$ cat src/rtl/rll_key_loader_if.sv
// Valid/ready word stream carrying key words and the trailing checksum into rll_key_loader.
interface rll_key_loader_if #(
    parameter int unsigned WORD_WIDTH = 8
) ();
    logic                  word_valid;
    logic                  word_ready;
    logic [WORD_WIDTH-1:0] word_data;

    modport master (
        output word_valid,
        output word_data,
        input  word_ready
    );

    modport slave (
        input  word_valid,
        input  word_data,
        output word_ready
    );
endinterface

$ cat src/rtl/rll_key_loader.sv
// Key-provisioning controller: streams key words in, verifies an XOR checksum and only then
// drives the committed key onto the locked netlist; repeated bad loads lock it out until reset.
module rll_key_loader #(
    parameter int unsigned          KEY_WIDTH  = 32,
    parameter int unsigned          WORD_WIDTH = 8,
    parameter int unsigned          MAX_FAILS  = 3,
    parameter logic [KEY_WIDTH-1:0] DECOY      = '0
) (
    input  logic                   clk,
    input  logic                   rst,
    input  logic                   start,
    rll_key_loader_if.slave        word_if,
    output logic [KEY_WIDTH-1:0]   key_out,
    output logic                   key_valid,
    output logic                   busy,
    output logic                   error,
    output logic                   locked_out
);

    localparam int unsigned NumWords = KEY_WIDTH / WORD_WIDTH;
    localparam int unsigned BeatW    = $clog2(NumWords + 1);
    localparam int unsigned FailW    = 4;

    typedef enum logic [2:0] {
        StIdle,
        StLoad,
        StCheck,
        StActive,
        StLockout
    } state_e;

    state_e                  state_q, state_d;
    logic [KEY_WIDTH-1:0]    shadow_q, shadow_d;
    logic [KEY_WIDTH-1:0]    key_reg_q, key_reg_d;
    logic [BeatW-1:0]        beat_q, beat_d;
    logic [WORD_WIDTH-1:0]   xor_q, xor_d;
    logic [WORD_WIDTH-1:0]   csum_q, csum_d;
    logic [FailW-1:0]        fails_q, fails_d;
    logic                    check_pass;

    assign check_pass = (xor_q == csum_q);

    always_ff @(posedge clk) begin
        if (rst) begin
            state_q   <= StIdle;
            shadow_q  <= '0;
            key_reg_q <= '0;
            beat_q    <= '0;
            xor_q     <= '0;
            csum_q    <= '0;
            fails_q   <= '0;
        end else begin
            state_q   <= state_d;
            shadow_q  <= shadow_d;
            key_reg_q <= key_reg_d;
            beat_q    <= beat_d;
            xor_q     <= xor_d;
            csum_q    <= csum_d;
            fails_q   <= fails_d;
        end
    end

    always_comb begin
        state_d   = state_q;
        shadow_d  = shadow_q;
        key_reg_d = key_reg_q;
        beat_d    = beat_q;
        xor_d     = xor_q;
        csum_d    = csum_q;
        fails_d   = fails_q;

        unique case (state_q)
            StIdle, StActive: begin
                if (start) begin
                    state_d = StLoad;
                    beat_d  = '0;
                    xor_d   = '0;
                end
            end
            StLoad: begin
                // word_ready is high for the whole of LOAD, so valid alone completes a beat
                if (word_if.word_valid) begin
                    if (beat_q == BeatW'(NumWords)) begin
                        csum_d  = word_if.word_data;
                        state_d = StCheck;
                    end else begin
                        for (int unsigned k = 0; k < NumWords; k++) begin
                            if (beat_q == BeatW'(k)) begin
                                shadow_d[k*WORD_WIDTH +: WORD_WIDTH] = word_if.word_data;
                            end
                        end
                        xor_d  = xor_q ^ word_if.word_data;
                        beat_d = beat_q + 1'b1;
                    end
                end
            end
            StCheck: begin
                if (check_pass) begin
                    key_reg_d = shadow_q;
                    fails_d   = '0;
                    state_d   = StActive;
                end else begin
                    fails_d = fails_q + 1'b1;
                    state_d = (fails_d == FailW'(MAX_FAILS)) ? StLockout : StIdle;
                end
            end
            StLockout: begin
                state_d = StLockout;
            end
            default: begin
                state_d = StIdle;
            end
        endcase
    end

    // Outputs decode registered state only; nothing combinational from the inputs.
    assign word_if.word_ready = (state_q == StLoad);
    assign busy               = (state_q == StLoad) || (state_q == StCheck);
    assign error              = (state_q == StCheck) && !check_pass;
    assign key_valid          = (state_q == StActive);
    assign locked_out         = (state_q == StLockout);
    assign key_out            = key_valid ? key_reg_q : DECOY;

endmodule

$ cat src/flat_wrapper.sv
// flat-port wrapper written by rule: the top's interface ports become plain ports
module rll_key_loader_flat 
#(
    parameter int unsigned          KEY_WIDTH  = 32,
    parameter int unsigned          WORD_WIDTH = 8,
    parameter int unsigned          MAX_FAILS  = 3,
    parameter logic [KEY_WIDTH-1:0] DECOY      = '0
)
  (clk, rst, start, key_out, key_valid, busy, error, locked_out, word_if_word_valid, word_if_word_data, word_if_word_ready);
  rll_key_loader_if #(.WORD_WIDTH(WORD_WIDTH)) word_if_i ();
  input  logic clk;
  input  logic rst;
  input  logic start;
  output logic [KEY_WIDTH-1:0] key_out;
  output logic key_valid;
  output logic busy;
  output logic error;
  output logic locked_out;
  input wire logic [$bits(word_if_i.word_valid)-1:0] word_if_word_valid;
  input wire logic [$bits(word_if_i.word_data)-1:0] word_if_word_data;
  output wire logic [$bits(word_if_i.word_ready)-1:0] word_if_word_ready;
  assign word_if_i.word_valid = word_if_word_valid;
  assign word_if_i.word_data = word_if_word_data;
  assign word_if_word_ready = word_if_i.word_ready;
  rll_key_loader #(.KEY_WIDTH(KEY_WIDTH), .WORD_WIDTH(WORD_WIDTH), .MAX_FAILS(MAX_FAILS), .DECOY(DECOY)) u_core (.clk(clk), .rst(rst), .start(start), .word_if(word_if_i), .key_out(key_out), .key_valid(key_valid), .busy(busy), .error(error), .locked_out(locked_out));
endmodule
$ cat config.mk
export PLATFORM = asap7
export DESIGN_NAME = rll_key_loader_flat
export DESIGN_NICKNAME = d
export VERILOG_FILES = /design/src/rtl/rll_key_loader_if.sv /design/src/rtl/rll_key_loader.sv /design/src/flat_wrapper.sv
export SDC_FILE = /design/constraint.sdc
export NUM_CORES = 1
export LEC_CHECK = 0
export BUFFER_PORTS_ARGS = -buffer_cell BUFx2_ASAP7_75t_R
export CORE_MARGIN = 1
export CORE_UTILIZATION = 48
export CORNER = TC
export DETAILED_ROUTE_END_ITERATION = 6
export PLACE_DENSITY_LB_ADDON = 0.2
export SLEW_MARGIN = 20
export SYNTH_ARGS = -nofsm -noshare
export SYNTH_HDL_FRONTEND = slang
export SYNTH_SLANG_ARGS = --single-unit
$ cat constraint.sdc
# times in ps, capacitances in fF
create_clock -name clk -period 470 [get_ports clk]
set_input_delay 47 -clock clk [delete_from_list [all_inputs] [get_ports clk]]
set_output_delay 47 -clock clk [all_outputs]
set_load 1 [all_outputs]
### Word level (Yosys, flattened, before mapping)

Cells that the tools add are included.

* bits of input ports: 12
* logic and storage cells: 59
* bits in registers: 90

* bitwise operators: 2
* eq/ne operators: 14
* reduce and logical (&&, ||, !) cells: 15
* add/subtract/negate cells: 2
* multiplexer cells: 16

Operators by type and width (number)
* 32-bit 2-to-1 mux: 1
* 3-bit 2-to-1 mux: 8
* 8-bit 2-to-1 mux: 3
* 4-bit AND reduction: 5
* 8-bit one-hot mux with 2 select lines: 1
* 3-bit by 2-bit == test with 1-bit output (second input constant): 4
* 3-bit one-hot mux with 4 select lines: 1
* 8-bit == test: 1
* 8-bit bitwise XOR: 1
* 3-bit by 1-bit == test with 1-bit output (second input constant): 2
* 3-bit == test (second input constant): 2
* 3-bit logical NOT: 2
* 2-bit inequality test (second input constant): 3
* 3-bit one-hot mux with 2 select lines: 1
* 3-bit AND reduction: 2
* 4-bit by 1-bit adder with 4-bit output (second input constant): 1
* 4-bit by 2-bit == test with 1-bit output (second input constant): 1
* 4-bit 2-to-1 mux: 1
* 3-bit by 1-bit adder with 3-bit output (second input constant): 1
* 2-bit by 1-bit inequality test with 1-bit output (second input constant): 1
* 2-bit AND reduction: 1
* 2-bit nonzero test: 1
* 2-bit OR reduction: 1
* 1-bit logical AND: 1
* other kinds (3): 3

### Logic depth before layout (Yosys ltp)

Gate-level depths: netlist of run 1.

* depth in word-level cells: 5
* mapped depth: 7
* mapped depth without buffers: 5

### Worst setup path after synthesis of run 1

No wires, ideal clock.

* kind: register to register
* start point: reg u_core.beat_q[0]
* end point: reg u_core.csum_q[5]
* setup slack: 191.2 ps
* buffers on the path: 2
* library setup time: 20.1 ps
* cell stages (with the launch flop): 8
* arrival: 258.7 ps
* cell sequence: DFFHQNx1 > INVx4 > OR3x2 > OR5x1 > BUFx6f > BUFx12f > NAND2x1 > OA211x2

* word-level cells in the longest chain between the ends: 2

Ends and longest elaborated chain
* from (decl): line rll_key_loader.sv:35 `logic [BeatW-1:0] beat_q, beat_d;`
* from (signal assigned): line rll_key_loader.sv:56 `beat_q <= beat_d;`
* 3-bit == test: line rll_key_loader.sv:83 `if (beat_q == BeatW'(NumWords)) begin`
* 3-bit AND reduction (no line)
* to (signal assigned): line rll_key_loader.sv:58 `csum_q <= csum_d;`
* to (decl): line rll_key_loader.sv:37 `logic [WORD_WIDTH-1:0] csum_q, csum_d;`

Every way passes these cells.
A chain may end at the register's enable or synchronous reset.

### Worst setup path in the final report of run 1

* start point: reg u_core.state_q[2]
* end point: out key_out[21]

* word-level cells in the longest chain between the ends: 2

Ends and longest elaborated chain
* from (decl): line rll_key_loader.sv:32 `state_e state_q, state_d;`
* from (signal assigned): line rll_key_loader.sv:45 `state_q <= StIdle;`
* from (signal assigned): line rll_key_loader.sv:53 `state_q <= state_d;`
* 3-bit by 2-bit == test with 1-bit output: line rll_key_loader.sv:120 `assign key_valid = (state_q == StActive);`
* 32-bit 2-to-1 mux: line rll_key_loader.sv:122 `assign key_out = key_valid ? key_reg_q : DECOY;`
* to (decl): line flat_wrapper.sv:14 `output logic [KEY_WIDTH-1:0] key_out;`

Every way passes these cells.

==> results of run 1 <==
[power groups by stage]
stage / Sequential (mW) / Clock (mW) / Combinational [mW]
6_report: 0.333 / 0.148 / 0.197
3_3_place_gp: 0.344 / 0 / 0.194
4_1_cts: 0.334 / 0.149 / 0.197
5_1_grt: 0.337 / 0.155 / 0.208
3_5_place_dp: 0.344 / 0 / 0.196
2_1_floorplan: 0.341 / 0 / 0.185
[through the flow]
stage / area [µm²] / util
2_1_floorplan: 58.2 / -
3_3_place_gp: 61.0 / 0.515
3_5_place_dp: 61.0 / 0.515
4_1_cts: 63.0 / 0.533
5_1_grt: 63.0 / 0.533
6_report: 63.0 / 0.533
[layer usage]
layer / global-route usage / wire (µm) / share of wire / vias up
M2: 0.175 / 423 / 0.44 / 2031
M1: - / - / - / 1494
M4: 0.0215 / 78 / 0.081 / 33
M5: 0.0227 / 28 / 0.029 / 0
M3: 0.134 / 437 / 0.45 / 157
M6: 0 / 0 / 0 / 0
M7: 0 / 0 / 0 / -
[logic make-up (layout without fill, tap and decap cells)]
kind of cell,count (synthesis),in the layout
simple gates,150,150
compound gates,101,101
flops,90,90
buf+inv,75,109
xor+xnor,11,11
[cell type report]
| cell class | count | area, µm² | share of cell area |
|---|---|---|---|
| clock inverters | 2 | 0.175 | 0.00278 |
| multi-input cells | 262 | 26.8 | 0.426 |
| inverters | 43 | 2.03 | 0.0321 |
| repair buffers | 50 | 3.66 | 0.0580 |
| well taps | 80 | 2.33 | 0.0370 |
| flip-flops and latches | 90 | 26.2 | 0.416 |
| clock buffers | 14 | 1.78 | 0.0282 |
[worst paths after layout]
| check | slack [ps] | depth (start not counted) | startpoint | to |
|---|---|---|---|---|
| max reg2reg | 160 | 5 | u_core.beat_q[0] | u_core.csum_q[4] |
| max | 116 | 5 | u_core.state_q[2] | key_out[21] |
| min reg2reg | 70 | 2 | u_core.fails_q[2] | u_core.fails_q[2] |
| min | 15 | 3 | rst | u_core.state_q[0] |
[worst max-delay path: cells and delay by family, from the launching register on]
| kind | cells | cell delay, ps |
|---|---|---|
| buffers and inverters | 3 | 105 |
| and+or+nand+nor | 2 | 43 |
| DFF | 1 | 80 |
[flip-flops by register name (all words and copies together) (netlist names)]
register          count
u_core.fails_q        4
u_core.csum_q         8
u_core.state_q        3
u_core.shadow_q      32
u_core.xor_q          8
u_core.key_reg_q     32
u_core.beat_q         3
[Yosys cell counts, types with 2 or more instances]
library cell,count
INVx1,39
DFFHQNx1,90
NOR2x1,36
AOI21x1,10
OR2x2,2
OR3x1,8
OAI21x1,2
BUFx6f,6
AO32x1,2
AND4x1,5
XNOR2x2,10
OA21x2,11
OA211x2,74
BUFx2,16
INVx4,2
OR5x1,2
AO21x1,2
BUFx3,8
NAND2x1,75
AND3x1,16
[cell usage in the layout (no fill, tap or decap), types with 3 or more instances in the layout]
cell | synthesis | routed
AOI21x1 | 10 | 10
OR3x1 | 8 | 8
DFFHQNx1 | 90 | 90
NOR2x1 | 36 | 36
BUFx4 | 0 | 9
OA211x2 | 74 | 74
OA21x2 | 11 | 11
AND4x1 | 5 | 5
BUFx2 | 16 | 50
INVx1 | 39 | 38
NAND2x1 | 75 | 75
XNOR2x2 | 10 | 10
AND3x1 | 16 | 16
BUFx4f | 1 | 3
[repair_timing]
action,CTS,global route
gates resized for setup,0,0
endpoints found under the hold margin,1,0
endpoints found under the setup margin,0,0
hold buffers,1,0
==> results.json, run 1 <==
{
  "run_status": "finished, final reports clean",
  "netlist_instances": 427,
  "required_ps": 423,
  "clk_latency_ps": 64,
  "clock_path_buffers": 2,
  "avgSynthCellArea_um2": 0.136,
  "internal_power_mw": 0.462,
  "synthAdderAreaFrac": 0,
  "ys_warn_count": 1,
  "placed_cells": 524,
  "numCtsBuffers": 9,
  "core-area_um2": 118,
  "cts.sinks": 90,
  "yosys-top-cells-area": "DFFHQNx1 45%, OA211x2 15%, NAND2x1 11%, NOR2x1 5.4%, INVx1 2.9%",
  "synth_comb_area_leader": "simple AND/OR/NAND/NOR gates",
  "hold_path_class": "in -> reg",
  "io_pins": 49,
  "die_w_um": 13.0,
  "synth_compound_area_frac": 0.199,
  "setup_slack_ps": 116,
  "slew_headroom": 0.276,
  "powerDensity_nw_per_um2": 10700,
  "pre_cts_ws_ps": 159,
  "report.final.slew_viol_count": 0,
  "n_fill_cell": 626,
  "grt_overflow": 0,
  "cp_data_arrival_time_ps": 307,
  "drc_errors": 0,
  "die-area_um2": 169,
  "cts_setup_buffers": 0,
  "synthesis.area_um2": 58.2,
  "synthToLayoutAreaGrowth_pct": 8.32,
  "vias": 3715,
  "yosysTopAreaCellShare": 0.451,
  "p_sw_frac": 0.318,
  "fmax_mhz": 2820,
  "crit_path_max_incr_delay_ps": 80,
  "ir_worst_vdd_mv": 3.97,
  "drv_cap": 0,
  "tritoncts": "built",
  "ys_async_sr_fraction": 0,
  "drt_iter0_drc": 131,
  "power_frac_seq": 0.492,
  "slowest_stage": "DFFHQNx1",
  "first_pass_iters": 4,
  "drtAntennaViolNets": 0,
  "p_comb_frac": 0.290,
  "yosysTopAreaCell": "DFFHQNx1",
  "clock_tree.root_cell": "BUFx4",
  "clkPwrFrac": 0.218,
  "wl_per_cell_um": 1.79,
  "hold_violations": 0,
  "vias_per_cell": 6.87,
  "wl_um": 967,
  "crit_type": "reg -> out",
  "worst_hold_slack_ps": 15.3,
  "place.detailed.hpwl_um": 620,
  "grt_pass1_vias": 3404,
  "htree_num_levels": 3,
  "tightestPinTransition_ps": 232,
  "clk_pin_slew_ps": 26,
  "synthSimpleGateAreaFrac": 0.232,
  "finalCriticalPeriod_ps": 354,
  "synth_cell_types": 31,
  "rsz0062_at_grt": "no",
  "synthFlopType": "DFFHQNx1",
  "skew_ps": 4.54,
  "rows": 40,
  "layout-drive-gt1-share": 0.373,
  "setup_violations": 0,
  "worst-path-max-fanout": 33,
  "synth_xor_area_frac": 0.0303,
  "power.leakage_nw": 58.1,
  "syn-num-nets": 439,
  "grt_first_pass_wirelength_mm": 1.57,
  "synth_seq_area_share": 0.451,
  "die_h_um": 13.0,
  "p_total_mw": 0.678,
  "critPathLaunchType": "flop",
  "cp-end-kind": "output pin",
  "final_cells": 541,
  "initial_core_util": 0.492,
  "totalNegativeSetupSlack_ps": 0,
  "portBuffers": 48,
  "gp_congestion": 0.521,
  "diodes": 0,
  "track_usage": 0.0717,
  "worstPathCellList": "INVx4 -> OR3x1 -> BUFx3 -> NOR2x1 -> BUFx2",
  "grt_start_max_net_pins": 82,
  "p_switching_mw": 0.215,
  "ys_seq_elements": 90,
  "min_period_over_period": 0.754,
  "finalNetCount": 468
}
(Power assumes the default switching activity.)
==> inputs of run 2 (changes only) <==
==> constraint.sdc (replaced) <==
# times in ps, capacitances in fF
create_clock -name clk -period 306 [get_ports clk]
set_input_delay 30.6 -clock clk [delete_from_list [all_inputs] [get_ports clk]]
set_output_delay 30.6 -clock clk [all_outputs]
set_load 1 [all_outputs]
==> run 2 against run 1 <==
Final cell count rose by 2.8%. Sequential share of layout area shrank 0.93 points. Wire length increased by 2.9%. Flip-flop and latch count is the same. Combinational power up 68%. Sequential power up 53%. Core utilization increased by 1.3 points. Global-route usage is 0.32 points higher. Worst hold slack lost 7.9 ps. Critical path depth is 1 lower. Clock power up 43%. Final area is 2.5% higher. Critical endpoint is now key_out[24].
==> results.json, run 2 (same netlist as run 1, synthesis figures left out) <==
{
  "run_status": "finished, final reports clean",
  "crit_type": "reg -> out",
  "ir_worst_vdd_mv": 5.64,
  "m3_length_um": 469,
  "cts.sinks": 90,
  "r2r_setup_slack_ps": 21,
  "critPathLaunchType": "flop",
  "track_usage": 0.0749,
  "totalNegativeSetupSlack_ps": 0,
  "wl_per_cell_um": 1.79,
  "cp-end-kind": "output pin",
  "die_w_um": 13.0,
  "final_cell_mix": "87 x DFFHQNx1, 75 x NAND2x1, 74 x OA211x2",
  "drv_cap": 0,
  "report.final.slew_viol_count": 0,
  "rsz0062_at_grt": "yes",
  "clock_tree.root_cell": "BUFx4",
  "n_fill_cell": 650,
  "tightestPinTransition_ps": 79.5,
  "slew_headroom": 0.752,
  "final_common_cell": "DFFHQNx1",
  "grt_start_max_net_pins": 56,
  "hold_path_class": "in -> reg",
  "vias_per_cell": 6.67,
  "worst-path-max-fanout": 33,
  "clk_pin_slew_ps": 29,
  "layout-drive-gt1-share": 0.399,
  "vias": 3707,
  "reg2reg_to": "u_core.key_reg_q[14]",
  "rows": 40,
  "r2r_cells": 6,
  "clock_path_buffers": 2,
  "gp_congestion": 0.521,
  "grt_pass1_vias": 3535,
  "initial_core_util": 0.492,
  "io_pins": 49,
  "core-area_um2": 118,
  "finalCriticalPeriod_ps": 295,
  "die_h_um": 13.0,
  "first_pass_iters": 4,
  "rr_startpoint": "u_core.xor_q[7]",
  "place.detailed.hpwl_um": 665,
  "powerDensity_nw_per_um2": 16200,
  "pre_cts_ws_ps": 29.0,
  "worst_hold_path.endpoint": "u_core.shadow_q[18]",
  "hold_violations": 0,
  "diodes": 0,
  "die-area_um2": 169,
  "skew_ps": 5.01,
  "largest_registers": "u_core.key_reg_q x32, u_core.shadow_q x32",
  "drtAntennaViolNets": 0,
  "numCtsBuffers": 9,
  "power.leakage_nw": 61.6,
  "setup_slack_ps": 10.5,
  "hold_start": "word_if_word_data[2]",
  "synthToLayoutAreaGrowth_pct": 11.0,
  "route.m4.wl_um": 79,
  "wl_um": 995,
  "htree_num_levels": 3,
  "finalNetCount": 483,
  "drc_errors": 0,
  "min_period_over_period": 0.966,
  "tritoncts": "built",
  "drt_iter0_drc": 145,
  "portBuffers": 48,
  "clk_latency_ps": 65,
  "grt_first_pass_wirelength_mm": 1.62,
  "fmax_mhz": 3380,
  "cp_data_arrival_time_ps": 265,
  "setup_violations": 0,
  "grt_overflow": 0,
  "min_path_cells": 2,
  "required_ps": 275,
  "m2_length_um": 413
}
[run 2: changes by cell type in the layout (fill, tap and decap cells not counted), moves of 3 or more]
cell / before / now
BUFx3: 1 / 9
BUFx6f: 0 / 5
DFFHQNx1: 90 / 87
BUFx4f: 3 / 0
DFFHQNx2: 0 / 3
BUFx10: 0 / 3
[run 2: power breakdown]
part	internal, mW	switching [mW]	total [mW]
logic	0.160	0.170	0.330
registers	0.459	0.0503	0.509
clock network	0.0886	0.122	0.211
total	0.707	0.342	1.05
[run 2: per-stage QoR]
step                std cells  total power, mW  area (µm²)   util  hold WS [ps]
floorplan                 427            0.808        58.2      -          27.9
global placement          536            0.844        62.4  0.527          53.6
detailed placement        536            0.847        62.4  0.527          53.9
CTS                       554             1.05        64.3  0.543          6.42
global route              556             1.09        64.6  0.546          4.49
finish                    556             1.05        64.6  0.546          7.45
[run 2: worst max path at each step]
| stage | end | startpoint | cells after the start | slack [ps] |
|---|---|---|---|---|
| floorplan | u_core.csum_q[5] | u_core.beat_q[0] | 7 | 27 |
| global placement | u_core.key_reg_q[9] | u_core.xor_q[7] | 6 | 30 |
| detailed placement | u_core.xor_q[5] | u_core.state_q[1] | 6 | 29 |
| CTS | key_out[17] | u_core.state_q[2] | 5 | 2 |
| global route | key_out[21] | u_core.state_q[0] | 4 | -0.4 |
| finish | key_out[24] | u_core.state_q[0] | 4 | 11 |
[run 2: final cells by class]
type | count | area [µm²] | share of cell area
clock buffers | 11 | 1.33 | 0.0205
clock inverters | 5 | 0.423 | 0.00655
inverters | 43 | 2.03 | 0.0314
multi-input cells | 262 | 26.8 | 0.415
flip-flops and latches | 90 | 26.3 | 0.407
well taps | 80 | 2.33 | 0.0361
repair buffers | 65 | 5.37 | 0.0831
[run 2: what timing repair did]
| action | in CTS | in global routing |
|---|---|---|
| endpoints found under the setup margin | 24 | 25 |
| pin swaps | 0 | 0 |
| hold endpoints to repair | 2 | 0 |
| hold buffers | 2 | 0 |
| setup buffers | 0 | 2 |
| resized for setup | 1 | 4 |
[run 2: critical path: stages (launching register included)]
cell and delay, ps:
DFFHQNx2 78, OR3x1 38, BUFx10 35, NOR2x1 16
BUFx2 21
[run 2: routing by layer]
| metal | global-route usage | share of wire |
|---|---|---|
| M7 | 0 | 0 |
| M6 | 0 | 0 |
| M5 | 0.0274 | 0.032 |
| M4 | 0.0218 | 0.079 |
| M3 | 0.147 | 0.47 |
| M2 | 0.171 | 0.42 |
